`src/rtl/minimap_drawer.sv`:
```
// minimap_drawer: walks the 40x30 level grid and plots each cell as a 4x4 block with a player marker
module minimap_drawer (
    input  logic       clock,
    input  logic       reset,
    input  logic       start,
    output logic       done,
    output logic       busy,
    input  logic [5:0] player_x,
    input  logic [4:0] player_y,
    output logic [5:0] grid_x,
    output logic [4:0] grid_y,
    input  logic [2:0] grid_out,
    output logic [7:0] vga_x,
    output logic [6:0] vga_y,
    output logic [2:0] colour,
    output logic       plot
);
    typedef enum logic [2:0] {IDLE, LATCH, READ, FETCH, PLOT, NEXT, DONE} state_t;
    state_t     state;
    logic [5:0] cx;
    logic [4:0] cy;
    logic [3:0] pix;
    logic [2:0] cell_colour;
    logic [5:0] px_l;
    logic [4:0] py_l;
    assign grid_x = cx;
    assign grid_y = cy;
    assign vga_x  = {cx, pix[1:0]};
    assign vga_y  = {cy, pix[3:2]};
    assign colour = cell_colour;
    // Scan sequencer: one READ/FETCH per cell, sixteen PLOT cycles, then advance row-major
    always_ff @(posedge clock) begin
        if (!reset) begin
            state       <= IDLE;
            cx          <= '0;
            cy          <= '0;
            pix         <= '0;
            cell_colour <= '0;
            px_l        <= '0;
            py_l        <= '0;
            done        <= 1'b0;
            busy        <= 1'b0;
            plot        <= 1'b0;
        end else begin
            done <= 1'b0;
            case (state)
                IDLE: begin
                    if (start) begin
                        state <= LATCH;
                        busy  <= 1'b1;
                    end
                end
                LATCH: begin
                    px_l  <= player_x;
                    py_l  <= player_y;
                    cx    <= '0;
                    cy    <= '0;
                    pix   <= '0;
                    state <= READ;
                end
                READ: state <= FETCH;
                FETCH: begin
                    cell_colour <= (cx == px_l && cy == py_l) ? 3'b010 : grid_out;
                    plot        <= 1'b1;
                    state       <= PLOT;
                end
                PLOT: begin
                    pix <= pix + 4'd1;
                    if (pix == 4'd15) begin
                        plot  <= 1'b0;
                        state <= NEXT;
                    end
                end
                NEXT: begin
                    if (cx == 6'd39 && cy == 5'd29) begin
                        done  <= 1'b1;
                        state <= DONE;
                    end else if (cx == 6'd39) begin
                        cx    <= '0;
                        cy    <= cy + 5'd1;
                        state <= READ;
                    end else begin
                        cx    <= cx + 6'd1;
                        state <= READ;
                    end
                end
                DONE: begin
                    busy  <= 1'b0;
                    state <= IDLE;
                end
                default: begin
                    busy  <= 1'b0;
                    plot  <= 1'b0;
                    state <= IDLE;
                end
            endcase
        end
    end
endmodule

```
`config.mk`:
```
export PLATFORM = asap7
export DESIGN_NAME = minimap_drawer
export DESIGN_NICKNAME = d
export VERILOG_FILES = /design/src/rtl/minimap_drawer.sv
export SDC_FILE = /design/constraint.sdc
export NUM_CORES = 1
export LEC_CHECK = 0
export BUFFER_PORTS_ARGS = -buffer_cell BUFx2_ASAP7_75t_R
export CORE_ASPECT_RATIO = 1.75
export CORE_MARGIN = 1.5
export CORE_UTILIZATION = 43
export CORNER = TC
export CTS_BUF_LIST = BUFx8_ASAP7_75t_R
export DETAILED_ROUTE_END_ITERATION = 6
export MAX_ROUTING_LAYER = M5
export PLACE_DENSITY = 0.69
export SLEW_MARGIN = 20
export SYNTH_ARGS = -nofsm -noshare
export SYNTH_HDL_FRONTEND = slang
export SYNTH_SLANG_ARGS = --single-unit
```
`constraint.sdc`:
```
# times in ps, capacitances in fF
create_clock -name clock -period 260 [get_ports clock]
set_input_delay 13 -clock clock [delete_from_list [all_inputs] [get_ports clock]]
set_output_delay 13 -clock clock [all_outputs]
set_load 5 [all_outputs]
```
==> PnR_summary.wiki, run 1 <==
{| class="wikitable"
! Metric !! Value
|-
| Outcome || complete, no violations
|-
| Global router's overall resource usage || 7.77%
|-
| Synth-to-Final Area Change || 26.3%
|-
| Dominant combinational cell family by area after synthesis || simple AND/OR/NAND/NOR gates
|-
| Startpoint of the worst-slack reg-to-reg timing path || grid_x[1]
|-
| Hold path startpoint || grid_out[0]
|-
| Commonest cells after routing, fill and taps aside || BUFx2, DFFHQNx1, INVx1
|-
| Total number of vias || 2227
|-
| Overall routed net length || 604 µm
|-
| Complex-gate fraction of the synthesized area || between 10% and 20%
|-
| Number of buffer cells added on primary ports || 48
|-
| Post-Synthesis Net Count || ~250
|-
| Proportion of power drawn by flip-flops and latches || between 40% and 50%
|-
| Placer's final routability congestion estimate || 0.530
|-
| Total DRC errors in the routed layout || 0
|-
| Cells resized by post-CTS repair || 0
|-
| Vias per Instance || ~6
|-
| WHS Endpoint || colour[0]
|-
| Number of buffers inserted during clock tree synthesis || 5
|-
| Dpl cell area || 34.6 µm²
|-
| Via count of the first global-routing pass || between 2000 and 2500
|-
| Number of violations of the max-capacitance limit || 0
|-
| Tightest slew margin relative to the limit || a little over two thirds
|-
| Reg2Reg Depth || 6
|-
| Setup crit start kind || flip-flop
|-
| Die span in y || 13.8 µm
|-
| Post-synthesis adder-cell area fraction || 0%
|-
| Ratio of cells with drive above 1 in the final layout || roughly half
|-
| Number of buffers between clock root and the deepest sink || 2
|-
| Clk sink count || 35
|-
| Clock latency of the later-clocked register in the worst-skew pair || approximately 47 ps
|-
| Final hold viol count || 0
|-
| F_max || 4050 MHz
|-
| Number of detailed-routing iterations run before antenna repair || 2
|-
| Flop2flop setup slack || around 13 ps
|-
| Type of the tightest min-delay check || in2reg
|-
| Root Buffer Master || BUFx8
|-
| TritonCTS clock tree || built
|-
| Synthesized instance count || 232
|-
| Static Leak || 36.4 nW
|-
| Drt first-iter violations || 44
|-
| Setup slack after layout || around 13 ps
|-
| Average cell area after synthesis || 0.125 µm²
|-
| Arrival time of data at the critical path endpoint || ~280 ps
|-
| Setup violators final || 0
|-
| Pre-CTS WS || 10.7 ps
|-
| Unique cell type count in the Yosys netlist || 28
|-
| First-pass GRT wire length || 995 µm
|-
| Average wire length per cell after detail routing || 1.62 µm
|-
| Internal || between 0.2 and 0.3 mW
|-
| Total half-perimeter wirelength after legalization and detailed placement || 474 µm
|-
| Initial core utilization || 44.6%
|-
| Reg-to-reg critical path endpoint || colour[1]
|-
| Crit-path max FO || 5
|-
| Critical path class || reg2reg
|-
| Switching power total || about 0.10 mW
|-
| Number of warnings printed during yosys synthesis || 1
|-
| Clock share of power || 33.7%
|-
| Areal power density over the cells || approximately 11000 nW/µm²
|-
| Core Footprint || 64.8 µm²
|-
| RSZ-0062 raised after global routing || false
|-
| Final instance area || 36.5 µm²
|-
| Num rows || 39
|-
| Final worst path period share || 95.0%
|-
| Total inserted antenna cells || 0
|-
| ANT nets after route || 0
|-
| Number of standard cells in the layout, taps in and fillers out || 372
|-
| Post-route minimum period || 247 ps
|-
| Post-synthesis share of cell area spent on xor and xnor gates || 6.66%
|-
| Register bit count reported by yosys || 35
|-
| Combinational Power Share || 20.4%
|-
| Final-layout fill cell count || 338
|-
| Placed Cells incl. Taps || 354
|-
| Die boundary width || 9.20 µm
|-
| Transition time of the tightest slew-check pin || about 96 ps
|-
| Critical path required time || 296 ps
|-
| Synthesized cell area || 28.9 µm²
|-
| Switching power as a share of total power || approximately 26%
|-
| Area enclosed by the die boundary || 127 µm²
|-
| Critical Path Sink Type || flip-flop
|-
| Post-layout utilization of the core || 56.3%
|-
| Ports || 49
|-
| Simple-gate share of the synthesized area || 27.6%
|-
| Maximum vdd ir drop || roughly 0.0027 V
|-
| Clk_skew || a little over 2 ps
|-
| Total global routing overflow || 0
|-
| Most common library cell in the layout ignoring fill and taps || BUFx2
|-
| Share of the yosys chip area belonging to registers || 35.3%
|-
| Max-slew violation count || 0
|-
| Design Power || approximately 0.4 mW
|-
| Cell count of the worst hold path || 3
|-
| Final nets || ~310
|-
| Clock transition at the registers of the reported paths || approximately 14 ps
|-
| CTS H-tree lvls || 2
|-
| Pin count of the biggest net entering global routing || 32
|}
synthesized netlist by cell type, drive strengths merged:
cell / count / area share [%]
AND3: 18 / 5.4
OA211: 14 / 5.7
XOR2: 11 / 6.1
OA31: 2 / 1.5
NOR3: 2 / 1.1
AO32: 4 / 1.6
INV: 25 / 4.2
AND4: 6 / 2.1
NAND2: 18 / 5.4
OR4: 5 / 1.8
NOR2: 7 / 2.1
OA21: 10 / 3.5
AOI21: 3 / 1.2
XNOR2: 1 / 0.55
OR2: 1 / 0.30
DFFHQN: 35 / 35
OR5: 3 / 1.2
AND2: 12 / 3.6
AO221: 1 / 0.50
AO21: 15 / 4.5
OAI21: 2 / 0.81
BUF: 24 / 6.8
AND5: 5 / 2.0
OR3: 8 / 2.4
area by class of cell:
cell class | instances | area, µm² | share of cell area [%]
inverters | 25 | 1.24 | 3.39
well taps | 78 | 2.27 | 6.23
repair buffers | 79 | 6.17 | 16.9
flip-flops and latches | 35 | 10.2 | 28.0
multi-input cells | 148 | 15.5 | 42.5
clock inverters | 1 | 0.0583 | 0.160
clock buffers | 6 | 1.05 | 2.88
per-stage QoR:
step                      hold WS [ps]  TNS [ps]
after detailed placement          48.8         0
final                             2.29         0
after global placement            48.6         0
after CTS                         1.23         0
after global routing              2.33         0
after floorplan                   20.2     -1.90
layer usage:
layer  vias to the layer above  routed length (µm)  track usage (%)
M7                           -                   0                -
M6                           0                   0                -
M5                           0                  38             3.11
M4                          35                  29             1.48
M3                          91                 327             13.2
M2                        1181                 208             11.1
M1                         920                   -                -
cell families after synthesis:
family,Yosys count
buffers and inverters,49
AND/OR/NAND/NOR,85
flip-flops,35
AO/OA/AOI/OAI,51
XOR/XNOR,12
power groups by stage:
stage	registers, mW	clock network [mW]	logic, mW
final	0.181	0.133	0.0804
after global routing	0.182	0.139	0.0844
after CTS	0.181	0.135	0.0808
after detailed placement	0.186	0	0.0778
after global placement	0.186	0	0.0775
after floorplan	0.185	0	0.0638
worst max path at each step:
stage | startpoint | end | slack (ps)
3_5_place_dp | grid_x[1] | colour[1] | 11
4_1_cts | grid_x[1] | colour[1] | 13
2_1_floorplan | grid_x[0] | grid_y[4] | -2
6_report | grid_x[1] | colour[1] | 13
3_3_place_gp | grid_x[1] | colour[1] | 13
5_1_grt | state[1] | px_l[3] | 8
repair_timing:
action,4_1_cts,5_1_grt
hold buffers,11,0
setup buffers,0,0
endpoints found under the hold margin,11,0
worst max-delay path, stage by stage, from the launching register on:
cell      delay [ps]
DFFHQNx1          54
BUFx3             26
XOR2x2            28
OR4x1             35
OR5x1             60
NOR2x1            15
OR3x1             16
sequential cells by signal, summed over array words and instances, names as in the netlist:
register / count
grid_y: 5
plot: 1
state: 3
pix: 4
busy: 1
grid_x: 6
colour: 3
py_l: 5
px_l: 6
done: 1
No activity file was read; power rests on OpenSTA's default activity.
==> run 2: changes to the inputs <==
--- a/config.mk
+++ b/config.mk
@@ -12,7 +12,6 @@
 export CORNER = TC
 export CTS_BUF_LIST = BUFx8_ASAP7_75t_R
 export DETAILED_ROUTE_END_ITERATION = 6
-export MAX_ROUTING_LAYER = M5
 export PLACE_DENSITY = 0.69
 export SLEW_MARGIN = 20
 export SYNTH_ARGS = -nofsm -noshare
==> PnR_summary.wiki, run 2 (synthesis gave the netlist of run 1 again) <==
{| class="wikitable"
! Metric !! Value
|-
| Outcome || complete, no violations
|-
| Most common library cell in the layout ignoring fill and taps || BUFx2
|-
| Areal power density over the cells || 10800 nW/µm²
|-
| Ratio of cells with drive above 1 in the final layout || 48.5%
|-
| Post-CTS setup buffers || 0
|-
| Final hold viol count || 0
|-
| Clock latency of the later-clocked register in the worst-skew pair || 48 ps
|-
| Worst path max stage delay || 60 ps
|-
| Number of buffers between clock root and the deepest sink || 2
|-
| Global router's overall resource usage || around 6%
|-
| Total global routing overflow || 0
|-
| Number of violations of the max-capacitance limit || 0
|-
| Vias per Instance || 6.00
|-
| Reg2Reg Depth || 6
|-
| Ports || 49
|-
| Arrival time of data at the critical path endpoint || approximately 280 ps
|-
| Area enclosed by the die boundary || 127 µm²
|-
| Pin count of the biggest net entering global routing || 32
|-
| Count of cell instances traversed by the critical path || 6
|-
| Setup crit start kind || flip-flop
|-
| F_max || 4040 MHz
|-
| Number of buffers inserted during clock tree synthesis || 5
|-
| RSZ-0062 raised after global routing || false
|-
| First-pass GRT wire length || 991 µm
|-
| Placed Cells incl. Taps || 354
|-
| Number of detailed-routing iterations run before antenna repair || 3
|-
| Launching instance or port of the critical path || grid_x[1]
|-
| Static Leak || 36.4 nW
|-
| Flop2flop setup slack || 12 ps
|-
| Total DRC errors in the routed layout || 0
|-
| Total inserted antenna cells || 0
|-
| Delay-heaviest family, CP || simple AND/OR/NAND/NOR gates
|-
| Die span in y || 13.8 µm
|-
| Post-layout utilization of the core || 56.3%
|-
| Slowest library cell on the worst path || OR5x1
|-
| Post-route minimum period || 248 ps
|-
| Total number of vias || 2238
|-
| ANT nets after route || 0
|-
| Startpoint of the worst-slack reg-to-reg timing path || grid_x[1]
|-
| Number of standard cells in the layout, taps in and fillers out || 373
|-
| Commonest cells after routing, fill and taps aside || BUFx2, DFFHQNx1, INVx1
|-
| Transition time of the tightest slew-check pin || 97.5 ps
|-
| Root Buffer Master || BUFx8
|-
| Type of the tightest min-delay check || in2reg
|-
| Critical path buffer and inverter count || 1
|-
| Maximum vdd ir drop || 0.00357 V
|-
| Final worst path period share || about 95%
|-
| Setup violators final || 0
|-
| Synth-to-Final Area Change || 26.3%
|-
| Worst hold-check slack || 1.69 ps
|-
| Critical path required time || 296 ps
|-
| Core Footprint || around 65 µm²
|-
| Clk_skew || 2.17 ps
|-
| Cell count of the worst hold path || 3
|-
| Tightest slew margin relative to the limit || 69.5%
|-
| Hold path startpoint || grid_out[0]
|-
| Drt first-iter violations || 63
|-
| Max-slew violation count || 0
|-
| Overall routed net length || about 600 µm
|-
| Initial core utilization || 44.6%
|-
| Total half-perimeter wirelength after legalization and detailed placement || 480 µm
|-
| Cells along the critical path || BUFx3 > XOR2x2 > OR4x1 > OR5x1 > NOR2x1 > OR3x1
|-
| Design Power || a little under 0.4 mW
|-
| Final nets || 311
|-
| Critical path class || reg2reg
|-
| Average wire length per cell after detail routing || 1.63 µm
|-
| Num rows || 39
|-
| Crit-path max FO || 5
|-
| Sum of negative setup slack || 0 ps
|-
| CTS H-tree lvls || 2
|-
| Placer's final routability congestion estimate || 0.515
|-
| Clock transition at the registers of the reported paths || 15 ps
|-
| TritonCTS clock tree || built
|-
| Via count of the first global-routing pass || 2135
|-
| Critical Path Sink Type || flip-flop
|-
| Die boundary width || 9.20 µm
|-
| Clk sink count || 35
|-
| Number of buffer cells added on primary ports || 48
|}
run 2: cell count changes in the layout (fill, tap and decap cells not counted):
cell | previous run | this run
BUFx8 | 6 | 5
INVx4 | 0 | 2
run 2: metal layers:
layer	vias to the layer above	global-route usage (%)	routed length, µm
M1	921	-	-
M4	31	2.05	38
M2	1177	10.6	204
M5	0	2.83	30
M7	-	0	0
M3	109	13.6	334
M6	0	0	0
run 2: worst paths after layout:
kind,endpoint
setup / recovery,colour[1]
hold / removal,colour[0]
setup reg to reg,colour[1]
hold reg to reg,plot
run 2: what timing repair did:
| action | 4_1_cts | 5_1_grt |
|---|---|---|
| resized for setup | 0 | 0 |
| hold buffers | 11 | 0 |
| endpoints found under the hold margin | 11 | 0 |
run 2: per-stage QoR:
step / setup WS, ps / cell area (µm²)
after global placement: 12.8 / 34.6
after detailed placement: 9.49 / 34.6
after floorplan: -1.90 / 28.9
after CTS: 11.9 / 36.5
after global routing: 7.40 / 36.5
final: 12.5 / 36.5
run 2: worst min-delay path: stages:
cell and delay [ps]:
BUFx2 15, AND3x1 15, AO21x1 19
run 2: power by group:
| part | switching, mW | internal (mW) | total, mW |
|---|---|---|---|
| Clock | 0.0617 | 0.0701 | 0.132 |
| Combinational | 0.0397 | 0.0409 | 0.0806 |
| Sequential | 0.00713 | 0.174 | 0.181 |
run 2: layout make-up:
| class | instances | area [µm²] |
|---|---|---|
| inverters | 25 | 1.24 |
| well taps | 78 | 2.27 |
| multi-input cells | 148 | 15.5 |
| repair buffers | 79 | 6.17 |
| clock inverters | 3 | 0.233 |
| clock buffers | 5 | 0.875 |
| fillers | 356 | 28.3 |
| flip-flops and latches | 35 | 10.2 |
==> run 3: changes to the inputs <==
--- a/config.mk
+++ b/config.mk
@@ -12,7 +12,7 @@
 export CORNER = TC
 export CTS_BUF_LIST = BUFx8_ASAP7_75t_R
 export DETAILED_ROUTE_END_ITERATION = 6
-export PLACE_DENSITY = 0.69
+export PLACE_DENSITY = 0.67
 export SLEW_MARGIN = 20
 export SYNTH_ARGS = -nofsm -noshare
 export SYNTH_HDL_FRONTEND = slang
==> constraint.sdc (replaced) <==
# times in ps, capacitances in fF
create_clock -name clock -period 320 [get_ports clock]
set_input_delay 16 -clock clock [delete_from_list [all_inputs] [get_ports clock]]
set_output_delay 16 -clock clock [all_outputs]
set_load 5 [all_outputs]
==> PnR_summary.wiki, run 3 (synthesis gave the netlist of run 1 again) <==
{| class="wikitable"
! Metric !! Value
|-
| Global router's overall resource usage || 5.99%
|-
| Overall routed net length || 606 µm
|-
| Total DRC errors in the routed layout || 0
|-
| Setup violators final || 0
|-
| Worst hold-check slack || 3.90 ps
|-
| Max-slew violation count || 0
|-
| Critical path required time || ~360 ps
|-
| Arrival time of data at the critical path endpoint || 322 ps
|-
| Post-CTS setup buffers || 0
|-
| Drt first-iter violations || 48
|-
| Routed wl M3 || 326 µm
|-
| Synth-to-Final Area Change || 23.2%
|-
| Final worst path period share || 89.1%
|-
| ANT nets after route || 0
|-
| Core Footprint || 64.8 µm²
|-
| Final-layout fill cell count || 376
|-
| Placer's final routability congestion estimate || 0.513
|-
| Amount of wire on M4 after detailed routing || ~46 µm
|-
| Total half-perimeter wirelength after legalization and detailed placement || 458 µm
|-
| Proportion of power drawn by flip-flops and latches || 45.3%
|-
| Maximum vdd ir drop || between 0.002 and 0.0025 V
|-
| Die span in y || 13.8 µm
|-
| First-pass GRT wire length || 990 µm
|-
| Most heavily used metal layer in global routing || M3
|-
| Area enclosed by the die boundary || 127 µm²
|-
| Transition time of the tightest slew-check pin || 137 ps
|-
| Combinational Power Share || 19.8%
|-
| Final hold viol count || 0
|-
| M2 Resource Use GR || a little over a tenth
|-
| RSZ-0062 raised after global routing || false
|-
| Sum of negative setup slack || 0 ps
|-
| Clk sink count || 35
|-
| GR M3 Demand/Resource || 13.1%
|-
| Post-route minimum period || 285 ps
|-
| Critical path class || reg2reg
|-
| Average wire length per cell after detail routing || 1.67 µm
|-
| Clock transition at the registers of the reported paths || about 17 ps
|-
| Most common library cell in the layout ignoring fill and taps || BUFx2
|-
| Cells resized by post-CTS repair || 0
|-
| Num rows || 39
|-
| Total inserted antenna cells || 0
|-
| Internal || about 0.23 mW
|-
| Die boundary width || 9.20 µm
|-
| Clock share of power || 34.9%
|-
| Total global routing overflow || 0
|-
| Initial core utilization || 44.6%
|-
| Number of buffers inserted during clock tree synthesis || 5
|-
| Critical Path Sink Type || flip-flop
|-
| Post-layout utilization of the core || ~55%
|-
| Commonest cells after routing, fill and taps aside || BUFx2, DFFHQNx1, INVx1
|-
| Setup slack after layout || 34.7 ps
|-
| Ratio of cells with drive above 1 in the final layout || 46.0%
|-
| Number of buffer cells added on primary ports || 48
|-
| M4 usage in global routing || under 10%
|-
| Root Buffer Master || BUFx8
|-
| Type of the tightest min-delay check || in2reg
|-
| Via count of the first global-routing pass || between 2000 and 2500
|-
| Design Power || between 0.3 and 0.4 mW
|-
| Pin count of the biggest net entering global routing || 44
|-
| Ports || a little under 50
|-
| Setup crit start kind || flip-flop
|-
| Switching power as a share of total power || 28.5%
|-
| CTS H-tree lvls || 2
|-
| Final nets || 301
|-
| Total number of vias || ~2200
|-
| Static Leak || 34.3 nW
|-
| Outcome || complete, no violations
|-
| Areal power density over the cells || just over 9000 nW/µm²
|-
| TritonCTS clock tree || built
|-
| Cts hold-fix bufs || 11
|-
| F_max || about 3500 MHz
|-
| Clock latency of the later-clocked register in the worst-skew pair || 49 ps
|-
| Pre-CTS WS || approximately 32 ps
|-
| Tightest slew margin relative to the limit || around 57%
|-
| M2 Routed Length || just over 200 µm
|-
| Number of detailed-routing iterations run before antenna repair || 3
|-
| Switching power total || 0.0923 mW
|-
| Crit-path max FO || 7
|-
| Number of buffers between clock root and the deepest sink || 2
|-
| Vias per Instance || approximately 6.1
|-
| Number of violations of the max-capacitance limit || 0
|-
| Clk_skew || 2.48 ps
|}
-- run 3: worst max-delay path, stage by stage (launching register included) --
cell,delay [ps]
DFFHQNx1,77
OR3x1,42
OR4x2,55
OR5x1,55
NOR2x1,16
OA31x2,26
-- run 3: worst paths after layout --
check | to | slack [ps] | start | cells past startpoint
worst min register to register | plot | 76 | plot | 2
worst max register to register | grid_y[4] | 35 | grid_x[0] | 5
worst max-delay path | grid_y[4] | 35 | grid_x[0] | 5
worst min-delay path | colour[0] | 4 | grid_out[0] | 3
-- run 3: stage by stage --
step	std cells	area, µm²
2_1_floorplan	232	28.9
3_3_place_gp	344	33.6
3_5_place_dp	344	33.6
4_1_cts	363	35.6
5_1_grt	363	35.6
6_report	363	35.6
-- run 3: cell type report --
type	instances	area, µm²	share of cell area [%]
Clock inverter	3	0.292	0.819
Tap cell	78	2.27	6.39
Timing Repair Buffer	69	5.23	14.7
Multi-Input combinational cell	148	15.5	43.6
Inverter	25	1.21	3.40
Clock buffer	5	0.875	2.46
Sequential cell	35	10.2	28.7
-- run 3: power by group through the flow --
stage	Combinational, mW	Clock [mW]	Sequential, mW
2_1_floorplan	0.0519	0	0.150
3_3_place_gp	0.0619	0	0.151
3_5_place_dp	0.0621	0	0.151
4_1_cts	0.0645	0.114	0.147
5_1_grt	0.0674	0.118	0.147
6_report	0.0641	0.113	0.147
-- run 3: layer usage --
metal	share of wire (%)	vias to the layer above
M7	0	-
M6	0	0
M5	4.8	0
M4	7.6	35
M3	54	108
M2	33	1161
M1	-	901
